--- src/rtl/branch_target_buffer.sv ---
// Direct-mapped branch target buffer with 2-bit saturating direction counters.
// Combinational IF-stage lookup, ID-stage training, and saturating hit/mispredict statistics.
module branch_target_buffer #(
   parameter int         ADDR_W   = 32,
   parameter int         ENTRIES  = 16,
   parameter logic [1:0] CNT_INIT = 2'b01,
   parameter int         STAT_W   = 16
) (
   input  logic              clk,
   input  logic              rst,
   input  logic              lookupEn,
   input  logic [ADDR_W-1:0] lookupPc,
   output logic              hit,
   output logic              predTaken,
   output logic [ADDR_W-1:0] predNextPc,
   input  logic              updateEn,
   input  logic [ADDR_W-1:0] updatePc,
   input  logic              updateTaken,
   input  logic [ADDR_W-1:0] updateTarget,
   input  logic              updatePredTaken,
   input  logic              invalidate,
   output logic              mispredict,
   output logic [STAT_W-1:0] lookupCount,
   output logic [STAT_W-1:0] hitCount,
   output logic [STAT_W-1:0] mispredictCount
);

   localparam int INDEX_W = $clog2(ENTRIES);
   localparam int TAG_W   = ADDR_W - INDEX_W - 2;

   logic              validQ  [ENTRIES];
   logic [TAG_W-1:0]  tagQ    [ENTRIES];
   logic [ADDR_W-3:0] targetQ [ENTRIES];
   logic [1:0]        ctrQ    [ENTRIES];

   logic [INDEX_W-1:0] lookupIdx;
   logic [TAG_W-1:0]   lookupTag;
   logic [INDEX_W-1:0] updIdx;
   logic [TAG_W-1:0]   updTag;
   logic               updHit;
   logic               updWrite;
   logic               unusedBits;

   assign lookupIdx = lookupPc[INDEX_W+1:2];
   assign lookupTag = lookupPc[ADDR_W-1:INDEX_W+2];
   assign updIdx    = updatePc[INDEX_W+1:2];
   assign updTag    = updatePc[ADDR_W-1:INDEX_W+2];

   // Byte offsets of the update PC and target carry no information for word-aligned code.
   assign unusedBits = ^{updatePc[1:0], updateTarget[1:0]};

   assign hit        = validQ[lookupIdx] && (tagQ[lookupIdx] == lookupTag);
   assign predTaken  = hit && ctrQ[lookupIdx][1];
   assign predNextPc = predTaken ? {targetQ[lookupIdx], 2'b00} : lookupPc + ADDR_W'(4);

   assign updHit     = validQ[updIdx] && (tagQ[updIdx] == updTag);
   assign mispredict = updateEn && (updatePredTaken != updateTaken);
   assign updWrite   = !rst && !invalidate && updateEn && updateTaken;

   always_ff @(posedge clk) begin
      if (rst) begin
         for (int i = 0; i < ENTRIES; i++) begin
            validQ[i] <= 1'b0;
            ctrQ[i]   <= CNT_INIT;
         end
      end else if (invalidate) begin
         for (int i = 0; i < ENTRIES; i++) begin
            validQ[i] <= 1'b0;
         end
      end else if (updateEn) begin
         if (updHit) begin
            if (updateTaken) begin
               if (ctrQ[updIdx] != 2'b11) ctrQ[updIdx] <= ctrQ[updIdx] + 2'b01;
            end else begin
               if (ctrQ[updIdx] != 2'b00) ctrQ[updIdx] <= ctrQ[updIdx] - 2'b01;
            end
         end else if (updateTaken) begin
            validQ[updIdx] <= 1'b1;
            ctrQ[updIdx]   <= 2'b10;
         end
      end
   end

   // Tag and target are don't-care under reset, so they live outside the reset domain.
   // On an update hit the tag rewrite is a no-op, which keeps the enable simple.
   always_ff @(posedge clk) begin
      if (updWrite) begin
         tagQ[updIdx]    <= updTag;
         targetQ[updIdx] <= updateTarget[ADDR_W-1:2];
      end
   end

   always_ff @(posedge clk) begin
      if (rst) begin
         lookupCount     <= '0;
         hitCount        <= '0;
         mispredictCount <= '0;
      end else begin
         if (lookupEn && (lookupCount != '1))
            lookupCount <= lookupCount + STAT_W'(1);
         if (lookupEn && hit && (hitCount != '1))
            hitCount <= hitCount + STAT_W'(1);
         if (mispredict && (mispredictCount != '1))
            mispredictCount <= mispredictCount + STAT_W'(1);
      end
   end

endmodule

--- config.mk ---
export PLATFORM = ihp-sg13g2
export DESIGN_NAME = branch_target_buffer
export DESIGN_NICKNAME = d
export VERILOG_FILES = /design/src/rtl/branch_target_buffer.sv
export SDC_FILE = /design/constraint.sdc
export NUM_CORES = 1
export LEC_CHECK = 0
export ABC_CLOCK_PERIOD_IN_PS = 5800
export BUFFER_PORTS_ARGS = -buffer_cell sg13g2_buf_2
export CAP_MARGIN = 30
export CORE_MARGIN = 17
export CORE_UTILIZATION = 64
export CTS_BUF_LIST = sg13g2_buf_4 sg13g2_buf_8
export DETAILED_ROUTE_END_ITERATION = 8
export GPL_ROUTABILITY_DRIVEN = 0
export PLACE_DENSITY = 0.85
export SYNTH_ARGS = -nofsm -noshare
export SYNTH_HDL_FRONTEND = slang
export SYNTH_SLANG_ARGS = --single-unit
export TNS_END_PERCENT = 50
--- constraint.sdc ---
create_clock -name clk -period 5.8 [get_ports clk]
set_clock_uncertainty 0.05 [all_clocks]
set_input_delay 1.16 -clock clk [delete_from_list [all_inputs] [get_ports clk]]
set_output_delay 1.16 -clock clk [all_outputs]
set_load 0.05 [all_outputs]
==> metrics.md, run 1 <==
| Metric | Value |
|---|---|
| Initial DRC count | `1604` |
| CP delay by family, top | `buffers and inverters` |
| Sw frac | `0.165` |
| Cell mode on critical path | `buf_1` |
| H-tree depth | `5` |
| Top_reg_cell synth | `dfrbpq_1` |
| Area Growth Syn to Fin | `13.3%` |
| Clock buffer depth | `4` |
| Worst slack at placement | `486 ps` |
| Achievable Freq | `189 MHz` |
| Remaining DRCs | `0` |
| Worst skew pair latency | `between 400 and 500 ps` |
| WL Metal4 | `4790 µm` |
| Placed insts | `4823` |
| Nets@finish | `just over 5000` |
| Crit path kind | `input pin to primary output` |
| Placed Area | `0.102 mm²` |
| Max-cap violation count | `0` |
| Gate power share | `0.086` |
| Unique masters post-synth | `35` |
| NetSw | `2550 µW` |
| Ys Warns | `1` |
| Fin crit share | `0.912` |
| GRT Residual Overflow | `0` |
| Post-cts sizing count | `0` |
| DR WL Metal3 | `about 83000 µm` |
| Post-CTS Setup Repair Bufs | `0` |
| Avg Vias per Cell | `6.39` |
| Yosys reg bits | `992` |
| Peak VDD IR | `2570 µV` |
| Post-synthesis mux area share | `0.351` |
| Register Area | `about 0.049 mm²` |
| Cell Int Power | `12900 µW` |
| Slew @ Worst Pin | `766 ps` |
| Fin area | `0.106 mm²` |
| Root Driver | `buf_8` |
| Initial antenna violation count | `1` |
| Fin Setup TNS | `0 ps` |
| Routed vias | `~32000` |
| Routed Antenna Nets | `0` |
| Reg power frac | `0.655` |
| Clock sinks | `992` |
| All-Layer GR Usage | `0.135` |
| Largest net degree at the start of global routing | `17` |
| Hold Buf Count CTS | `0` |
| Sequential share of the synthesized area | `0.521` |
| TritonCTS clock tree | `built` |
| Critical path launch point type | `input pin` |
| Max incr delay on CP | `310 ps` |
| Violated checks | `max-fanout violations` |
| Share of cells above drive strength 1 | `0.0820` |
| Most used routing layer | `Metal2` |
| Critical Path RT | `~4600 ps` |
| Buf+Inv Stages, Crit Path | `7` |
| Period minus WS final | `5290 ps` |
| Hold Crit Start | `mispredictCount[15]` |
| Mapped Cells | `3612` |
| TritonRoute pass-1 iters | `5` |
| Final setup violation count | `0` |
| Clock power share | `0.259` |
| Final hold viol count | `0` |
| Worst Setup SP | `lookupPc[2]` |
| RSZ-0062 raised after global routing | `no` |
| WL final | `about 180000 µm` |
| IO Count | `between 150 and 200` |
| Largest family of logic cells by synthesized area | `multiplexers` |
| Post-Syn Area | `0.0933 mm²` |
| Hold WC Path Type | `flop to flop` |
| Post-synthesis xor/xnor area fraction | `0.0174` |
| Die Ht | `416 µm` |
| Compound-Gate Fraction of Synth Area | `0.0175` |
| Wire length on Metal2 | `95900 µm` |
| Core box area | `approximately 0.14 mm²` |
| Number of global-route vias before repair | `33800` |
| Metal4 Usage GRT | `0.00188` |
| Worst reg2reg setup slack | `3030 ps` |
| Setup slack after layout | `512 ps` |
| Initial Utilization | `0.647` |
| # Taps | `0` |
| Simple-Gate Fraction of Synth Area | `0.0451` |
| CP max stage cell | `mux4_1` |
| Area of the multi-input gates | `between 0.04 and 0.05 mm²` |
| Dpl hpwl | `about 140000 µm` |
| Crit-path cells | `buf_2 -> buf_4 -> buf_1 -> mux4_1 -> mux4_1 -> xor2_1 -> nor4_1 -> and4_1 -> nand4_1 -> nand2b_1 -> buf_4 -> buf_1 -> buf_1 -> nor2_1 -> a21oi_1 -> buf_2` |
| Leakage | `3.08 µW` |
| First-pass GRT wire length | `271000 µm` |
| Routed len/inst | `36.9 µm` |
| Status | `finished, violations left` |
| Metal2 GRT Util | `0.324` |
| Clock-pin slew on the worst setup and hold paths | `about 30 ps` |
| # fillers | `5592` |
| Post-route non-filler standard cell count | `5001` |
| Crit path DAT | `4080 ps` |
| Die Wd | `approximately 420 µm` |
| Start of the worst register-to-register path | `tagQ[7][8]` |
| Grt Metal3 use | `0.223` |
| Avg Cell Area, Syn | `approximately 26 µm²` |
| Max_slew headroom | `0.694` |
| Pins over their fanout limit | `1` |
| Hold WS | `253 ps` |
| Crit end category | `primary output` |
| Number of buffers added on ports | `181` |
| Die footprint | `0.173 mm²` |
| FP Rows | `100` |
| Max FO, Critical Path | `8` |
| Slew Limit Fails | `0` |
| Power density cells | `147 mW/mm²` |
| TritonCTS buffer count | `173` |
==> cell usage in the layout (no fill, tap or decap), types with 19 or more instances in the layout <==
cell type	netlist	routed
tiehi	1	992
or2_1	23	23
xnor2_1	66	66
nor3_1	28	28
mux2_1	1009	1009
nand2_1	61	61
a21oi_1	58	58
xor2_1	46	46
o21ai_1	48	48
nand2b_1	41	41
nor2b_1	41	41
dfrbpq_1	992	992
buf_2	123	221
buf_8	33	179
buf_1	259	439
inv_1	42	42
a21o_1	19	19
a22oi_1	25	25
nor2_1	119	119
nand4_1	30	30
nand3_1	53	53
mux4_1	378	378
==> sequential cells by signal (all words and copies together) (netlist names) <==
register,count
targetQ,480
hitCount,16
validQ,16
lookupCount,16
mispredictCount,16
ctrQ,32
tagQ,416
==> layout make-up <==
type | instances | area share
clock buffer | 177 | 0.0395
inverter | 42 | 0.00216
timing repair buffer | 667 | 0.0502
sequential | 992 | 0.460
multi-input combinational | 2130 | 0.380
antenna | 1 | 0.0000515
tie | 992 | 0.0681
==> metrics by stage <==
stage,util,total power [µW]
6_report,0.734,15500
5_1_grt,0.734,15800
4_1_cts,0.734,15500
3_5_place_dp,0.705,11500
3_3_place_gp,0.705,11500
2_1_floorplan,-,11200
==> worst register-to-register path: stages (launching register included) <==
cell	delay (ps)
dfrbpq_1	200
mux4_1	210
mux2_1	120
o21ai_1	390
xnor2_1	140
nor4_1	180
nand4_1	270
buf_1	220
or2_1	200
buf_1	130
buf_1	140
buf_1	160
or3_1	160
a21oi_1	80
==> final timing paths <==
check                         to  cells past startpoint
max reg2reg          hitCount[1]                     13
max               predNextPc[15]                     16
min          mispredictCount[15]                      2
min reg2reg  mispredictCount[15]                      2
==> Yosys cell counts, types with 25 or more instances <==
library cell	n	area [µm²]
dfrbpq_1	992	48600
buf_2	123	1120
nand2_1	61	443
mux2_1	1009	18300
nand2b_1	41	372
nor2_1	119	864
buf_8	33	778
inv_1	42	229
mux4_1	378	14400
a22oi_1	25	271
xnor2_1	66	958
a21oi_1	58	526
nand4_1	30	327
xor2_1	46	668
nor2b_1	41	372
buf_4	31	450
o21ai_1	48	435
nand3_1	53	481
nor3_1	28	254
buf_1	259	1880
==> cell families (layout without fill, tap and decap cells) <==
logic type | count (synthesis) | count (layout)
buffers and inverters | 489 | 886
multiplexers | 1387 | 1387
XOR/XNOR | 112 | 112
AND/OR/NAND/NOR | 470 | 470
flip-flops | 992 | 992
other | 1 | 993
AO/OA/AOI/OAI | 161 | 161
==> per-layer routing <==
metal   vias up  share of wire
Metal3      661           0.45
Metal1    16200              -
Metal5        -         0.0021
Metal2    15100           0.52
Metal4       12          0.026
==> power by group through the flow <==
stage	clock [µW]	sequential, µW	combinational, µW
finish	4010	10100	1330
CTS	4010	10100	1300
global placement	0	10200	1270
floorplan	0	10100	1060
detailed placement	0	10200	1290
global route	4260	10200	1410
No activity file was read; power rests on OpenSTA's default activity.
==> run 2: changes to the inputs <==
CORE_ASPECT_RATIO = 1.1   (was default)
CORE_MARGIN = 22   (was 17)
==> run 2 against run 1 <==
Net effect: the run still ends with max-fanout violations unresolved; utilization fell by 0.19 points; register-to-register slack barely moved; critical path depth did not move; die area rose by 4.9%; count of clock-buffer cells in the layout did not move; maximum frequency fell by 1.5%; worst setup slack got worse by 83 ps; largest cell class unchanged; highest routed layer unchanged.
==> metrics.md, run 2 (synthesized netlist as in run 1, its figures left out) <==
| Metric | Value |
|---|---|
| Status | `finished, violations left (unchanged)` |
| Violated checks | `max-fanout violations (unchanged)` |
| RSZ-0062 raised after global routing | `no (unchanged)` |
| Hold Crit Start | `mispredictCount[15] (unchanged)` |
| Crit path kind | `input pin to primary output (unchanged)` |
| Post-cts sizing count | `0 (unchanged)` |
| Commonest cells after routing, fill and taps aside | `1009 x mux2_1, 992 x dfrbpq_1, 992 x tiehi, 431 x buf_1, 378 x mux4_1 (was 1009 x mux2_1, 992 x dfrbpq_1, 992 x tiehi, 439 x buf_1, 378 x mux4_1)` |
| All-Layer GR Usage | `0.130 (was 0.135)` |
| IO Count | `186 (unchanged)` |
| Worst reg2reg setup slack | `3040 ps (was 3030 ps)` |
| Dpl hpwl | `140000 µm (was 138000 µm)` |
| Die Ht | `444 µm (was 416 µm)` |
| # Taps | `0 (unchanged)` |
| Crit path DAT | `4160 ps (was 4080 ps)` |
| Critical Path RT | `4590 ps (about the same)` |
| Core box area | `0.144 mm² (about the same)` |
| Die footprint | `0.181 mm² (was 0.173 mm²)` |
| Most common cell after layout, fill and taps aside | `mux2_1 (unchanged)` |
| Fin area | `0.106 mm² (about the same)` |
| Placed Area | `0.101 mm² (was 0.102 mm²)` |
| Leakage | `3.11 µW (was 3.08 µW)` |
| TritonRoute pass-1 iters | `5 (unchanged)` |
| H-tree depth | `5 (unchanged)` |
| Area of the multi-input gates | `0.0402 mm² (unchanged)` |
| Initial Utilization | `0.646 (was 0.647)` |
| FP Rows | `105 (was 100)` |
| Initial antenna violation count | `1 (unchanged)` |
| Max reg flops | `480 (unchanged)` |
| Max-cap violation count | `0 (unchanged)` |
| Largest regs | `targetQ (480), tagQ (416), ctrQ (32) (unchanged)` |
| GRT Residual Overflow | `0 (unchanged)` |
| Slew Limit Fails | `0 (unchanged)` |
| Worst reg2reg path depth | `12 (was 13)` |
| Crit end category | `primary output (unchanged)` |
| Area Growth Syn to Fin | `13.3% (about the same)` |
| Die Wd | `408 µm (was 416 µm)` |
| Share of cells above drive strength 1 | `0.0834 (was 0.0820)` |
| Fin Setup TNS | `0 ps (unchanged)` |
| Hold WC Path Type | `flop to flop (unchanged)` |
| Max_slew headroom | `0.661 (was 0.694)` |
| Post-CTS Setup Repair Bufs | `0 (unchanged)` |
| Largest net degree at the start of global routing | `17 (unchanged)` |
| # fillers | `5621 (was 5592)` |
| Pins over their fanout limit | `1 (unchanged)` |
| Number of global-route vias before repair | `33900 (was 33800)` |
| Slew @ Worst Pin | `850 ps (was 766 ps)` |
| Register Area | `0.0486 mm² (unchanged)` |
| Final hold viol count | `0 (unchanged)` |
| TritonCTS clock tree | `built (unchanged)` |
| Worst skew pair latency | `450 ps (about the same)` |
| Start of the worst register-to-register path | `tagQ[10][14] (was tagQ[7][8])` |
| Root Driver | `buf_8 (unchanged)` |
| Number of buffers added on ports | `181 (unchanged)` |
| Fin util | `0.732 (was 0.734)` |
| Achievable Freq | `186 MHz (was 189 MHz)` |
| Top reg by flops | `targetQ (unchanged)` |
| Routed vias | `32300 (was 32000)` |
| Clock buffer depth | `4 (unchanged)` |
| Placed insts | `4822 (was 4823)` |
| Power density cells | `147 mW/mm² (about the same)` |
| Routed len/inst | `37.2 µm (was 36.9 µm)` |
| Period minus WS final | `5370 ps (was 5290 ps)` |
| Peak VDD IR | `3770 µV (was 2570 µV)` |
| Remaining DRCs | `0 (unchanged)` |
| Critical path launch point type | `input pin (unchanged)` |
| First-pass GRT wire length | `271000 µm (about the same)` |
| Initial DRC count | `1957 (was 1604)` |
| Post-route non-filler standard cell count | `5000 (was 5001)` |
| TritonCTS buffer count | `173 (unchanged)` |
| Nets@finish | `5100 (was 5101)` |
| WHS Endpoint | `mispredictCount[15] (unchanged)` |
| Routed Antenna Nets | `0 (unchanged)` |
| Reg-to-reg endpoint | `ctrQ[8][1] (was hitCount[1])` |
| WHS Path Cells | `2 (unchanged)` |
| WL final | `186000 µm (was 184000 µm)` |
| Hold Buf Count CTS | `0 (unchanged)` |
| Final setup violation count | `0 (unchanged)` |
| Clock sinks | `992 (unchanged)` |
| Fin crit share | `0.926 (was 0.912)` |
| Avg Vias per Cell | `6.46 (was 6.39)` |
| Clock-pin slew on the worst setup and hold paths | `30 ps (about the same)` |
| Max FO, Critical Path | `8 (unchanged)` |
[run 2: changes by cell type in the layout (fill, tap and decap cells not counted)]
cell | before | now
buf_1 | 439 | 431
buf_2 | 221 | 230
buf_4 | 5 | 4
buf_8 | 179 | 178
[run 2: worst max-delay path, stage by stage]
cell and delay (ps):
buf_2 120, buf_2 200, buf_1 280, buf_1 290, mux4_1 200, mux4_1 310, xnor2_1 120, nand4_1 130
nor3_1 140, nand4_1 190, nand2b_1 370, buf_1 210, buf_1 150, nor2_1 80, a21oi_1 40, buf_2 150
[run 2: final cells by class]
| cell class | instances | share of cell area |
|---|---|---|
| tie | 992 | 0.0681 |
| multi-input combinational | 2130 | 0.380 |
| timing repair buffer | 666 | 0.0501 |
| antenna | 1 | 0.0000515 |
| sequential | 992 | 0.460 |
| clock buffer | 177 | 0.0395 |
| inverter | 42 | 0.00216 |
[run 2: worst max-delay path by stage]
stage | to | depth (start not counted) | start | slack (ps)
5_1_grt | predNextPc[9] | 16 | lookupPc[3] | 250
4_1_cts | predNextPc[9] | 16 | lookupPc[3] | 430
3_3_place_gp | predNextPc[9] | 16 | lookupPc[2] | 520
3_5_place_dp | predNextPc[9] | 16 | lookupPc[3] | 420
6_report | predNextPc[9] | 16 | lookupPc[3] | 430
2_1_floorplan | predNextPc[19] | 15 | lookupPc[2] | 1340
[run 2: where the power goes]
part           internal, µW  switching, µW  total [µW]
registers              9920            221       10100
logic                   758            574        1330
clock network          2250           1780        4030
[run 2: routing by layer]
| layer | GRT usage | up-vias | wire length [µm] |
|---|---|---|---|
| Metal5 | 0 | - | 94 |
| Metal4 | 0.00546 | 12 | 6450 |
| Metal3 | 0.215 | 802 | 84700 |
| Metal2 | 0.310 | 15200 | 94700 |
| Metal1 | - | 16300 | - |
[run 2: metrics by stage]
step                setup slack, ps  power (µW)  hold WS, ps
finish                          429       15500          251
global route                    252       15800          271
CTS                             425       15500          248
detailed placement              422       11500          238
global placement                518       11500          241
floorplan                      1340       11200          249
==> run 3: changes to the inputs <==
ABC_CLOCK_PERIOD_IN_PS = 6100   (was 5800)
CORE_UTILIZATION = 63   (was 64)
PLACE_DENSITY = default   (was 0.85)
PLACE_DENSITY_LB_ADDON = 0.3   (was default)
clock period = 6.1 ns   (was 5.8 ns; I/O delays follow)
==> run 3 against run 2 <==
Net effect: the run still ends with max-fanout violations unresolved; utilization down 1.3 points; routed wire length is 0.14% lower; count of clock-buffer cells in the layout unchanged; worst setup slack better by 200 ps; register-to-register slack improved by 360 ps; clock power decreased by 5%; sequential power is 5% lower; first-iteration DRC count is 6.8% higher; critical path type unchanged; sequential share of layout area about the same; combinational power is 5% lower.
==> metrics.md, run 3 (synthesized netlist as in run 1, its figures left out) <==
| Metric | Value |
|---|---|
| Top reg by flops | `targetQ (unchanged)` |
| Leakage | `3.27 µW (was 3.11 µW)` |
| Period minus WS final | `5470 ps` |
| Area Growth Syn to Fin | `13.2% (was 13.3%)` |
| Placed Area | `0.101 mm² (about the same)` |
| TritonCTS buffer count | `173 (unchanged)` |
| Slew Limit Fails | `0 (unchanged)` |
| Critical path launch point type | `input pin (unchanged)` |
| Area of the multi-input gates | `0.0402 mm² (unchanged)` |
| Start of the worst register-to-register path | `tagQ[5][8] (was tagQ[10][14])` |
| RSZ-0062 raised after global routing | `no (unchanged)` |
| Root Driver | `buf_8 (unchanged)` |
| Initial antenna violation count | `0 (was 1)` |
| # fillers | `5848 (was 5621)` |
| Die footprint | `0.184 mm² (was 0.181 mm²)` |
| WHS Endpoint | `mispredictCount[15] (unchanged)` |
| Fin Setup TNS | `0 ps (unchanged)` |
| Remaining DRCs | `0 (unchanged)` |
| Register Area | `0.0486 mm² (unchanged)` |
| WHS Path Cells | `2 (unchanged)` |
| Clock buffer depth | `4 (unchanged)` |
| Buf+Inv Stages, Crit Path | `7 (unchanged)` |
| First-pass GRT wire length | `273000 µm (was 271000 µm)` |
| Fin crit share | `0.896` |
| Worst reg2reg path depth | `12 (unchanged)` |
| Number of buffers added on ports | `181 (unchanged)` |
| Max_slew headroom | `0.596 (was 0.661)` |
| Post-CTS Setup Repair Bufs | `0 (unchanged)` |
| Initial Utilization | `0.635 (was 0.646)` |
| Routed len/inst | `37.2 µm (about the same)` |
| Max incr delay on CP | `370 ps (about the same)` |
| H-tree depth | `5 (unchanged)` |
| GRT Residual Overflow | `0 (unchanged)` |
| Worst reg2reg setup slack | `3400 ps (was 3040 ps)` |
| Crit path DAT | `4200 ps (was 4160 ps)` |
| # Taps | `0 (unchanged)` |
| Pins over their fanout limit | `1 (unchanged)` |
| FP Rows | `106 (was 105)` |
| Final hold viol count | `0 (unchanged)` |
| Number of global-route vias before repair | `33900 (about the same)` |
| Achievable Freq | `roughly 180 MHz` |
| CP delay by family, top | `buffers and inverters (unchanged)` |
| Die Wd | `411 µm (was 408 µm)` |
| Dpl hpwl | `140000 µm (about the same)` |
| Critical Path RT | `4830 ps (was 4590 ps)` |
| Max-cap violation count | `0 (unchanged)` |
| Most common cell after layout, fill and taps aside | `mux2_1 (unchanged)` |
| Slew @ Worst Pin | `1010 ps (was 850 ps)` |
| Largest net degree at the start of global routing | `17 (unchanged)` |
| Largest regs | `targetQ (480), tagQ (416), ctrQ (32) (unchanged)` |
| Worst skew pair latency | `450 ps (about the same)` |
| Max reg flops | `480 (unchanged)` |
| Violated checks | `max-fanout violations (unchanged)` |
| CP max stage cell | `nand2b_1 (unchanged)` |
| All-Layer GR Usage | `0.128 (was 0.130)` |
| WL final | `186000 µm (about the same)` |
| TritonCTS clock tree | `built (unchanged)` |
| N_diodes | `0 (was 1)` |
| Post-cts sizing count | `0 (unchanged)` |
| TritonRoute pass-1 iters | `5 (unchanged)` |
| Hold Crit Start | `mispredictCount[15] (unchanged)` |
| Worst slack at placement | `715 ps (was 422 ps)` |
| Avg Vias per Cell | `6.44 (was 6.46)` |
| Crit path kind | `input pin to primary output (unchanged)` |
| Power density cells | `140 mW/mm² (was 147 mW/mm²)` |
| Setup slack after layout | `633 ps (was 429 ps)` |
| IO Count | `186 (unchanged)` |
| Fin util | `0.718 (was 0.732)` |
| Crit-path cells | `buf_2 -> buf_1 -> buf_1 -> buf_1 -> mux4_1 -> nand2_1 -> nand3_1 -> o21ai_1 -> xnor2_1 -> nor4_1 -> nand4_1 -> nand2b_1 -> buf_1 -> buf_1 -> a21oi_1 -> buf_2 (was buf_2 -> buf_2 -> buf_1 -> buf_1 -> mux4_1 -> mux4_1 -> xnor2_1 -> nand4_1 -> nor3_1 -> nand4_1 -> nand2b_1 -> buf_1 -> buf_1 -> nor2_1 -> a21oi_1 -> buf_2)` |
| Status | `finished, violations left (unchanged)` |
| Cell mode on critical path | `buf_1 (unchanged)` |
| Hold Buf Count CTS | `0 (unchanged)` |
| Routed vias | `32100 (was 32300)` |
| Reg-to-reg endpoint | `hitCount[4] (was ctrQ[8][1])` |
| Clock-pin slew on the worst setup and hold paths | `30 ps (about the same)` |
| Nets@finish | `5092 (was 5100)` |
| Commonest cells after routing, fill and taps aside | `1009 x mux2_1, 992 x dfrbpq_1, 992 x tiehi, 433 x buf_1, 378 x mux4_1 (was 1009 x mux2_1, 992 x dfrbpq_1, 992 x tiehi, 431 x buf_1, 378 x mux4_1)` |
| Hold WC Path Type | `flop to flop (unchanged)` |
| Clock sinks | `992 (unchanged)` |
| Final setup violation count | `0 (unchanged)` |
| Die Ht | `448 µm (was 444 µm)` |
| Peak VDD IR | `4150 µV (was 3770 µV)` |
| Fin area | `0.106 mm² (about the same)` |
| Crit end category | `primary output (unchanged)` |
| Routed Antenna Nets | `0 (unchanged)` |
| Max FO, Critical Path | `8 (unchanged)` |
| Initial DRC count | `2090 (was 1957)` |
| Share of cells above drive strength 1 | `0.0815 (was 0.0834)` |
| Core box area | `0.147 mm² (was 0.144 mm²)` |
-- run 3: cell types whose count changed in the layout (fill, tap and decap cells not counted) --
| cell | before | now |
|---|---|---|
| buf_8 | 178 | 177 |
| buf_4 | 4 | 2 |
| buf_1 | 431 | 433 |
| buf_2 | 230 | 223 |
| antennanp | 1 | 0 |
-- run 3: where the power goes --
group | internal (µW) | switching [µW]
registers | 9430 | 210
clock network | 2140 | 1680
logic | 720 | 543
total | 12300 | 2440
-- run 3: metal layers --
| metal | routed length, µm | global-route usage |
|---|---|---|
| Metal3 | 84100 | 0.210 |
| Metal2 | 95400 | 0.308 |
| Metal5 | 121 | 0 |
| Metal4 | 6070 | 0.00500 |
-- run 3: through the flow --
step	power, µW	hold slack [ps]	std cells
floorplan	10700	249	4603
global placement	10900	235	4813
detailed placement	11000	254	4814
CTS	14700	263	4991
global route	15100	272	4991
finish	14700	256	4991
-- run 3: worst max-delay path by stage --
stage / cells past startpoint / endpoint / startpoint / slack [ps]
2_1_floorplan: 15 / predNextPc[19] / lookupPc[2] / 1520
3_3_place_gp: 16 / predNextPc[27] / lookupPc[3] / 710
3_5_place_dp: 16 / predNextPc[22] / lookupPc[3] / 720
4_1_cts: 16 / predNextPc[22] / lookupPc[3] / 650
5_1_grt: 16 / predNextPc[22] / lookupPc[3] / 370
6_report: 16 / predNextPc[6] / lookupPc[3] / 630
-- run 3: final cells by class --
cell class,count,share of cell area
inverters,42,0.00217
tie cells,992,0.0682
repair buffers,658,0.0492
flip-flops and latches,992,0.460
clock buffers,177,0.0395
multi-input cells,2130,0.381
-- run 3: tightest hold or removal path, cell delays in order, from the launching register on --
cell	delay, ps
dfrbpq_1	190
a21oi_1	50
nor2_1	30
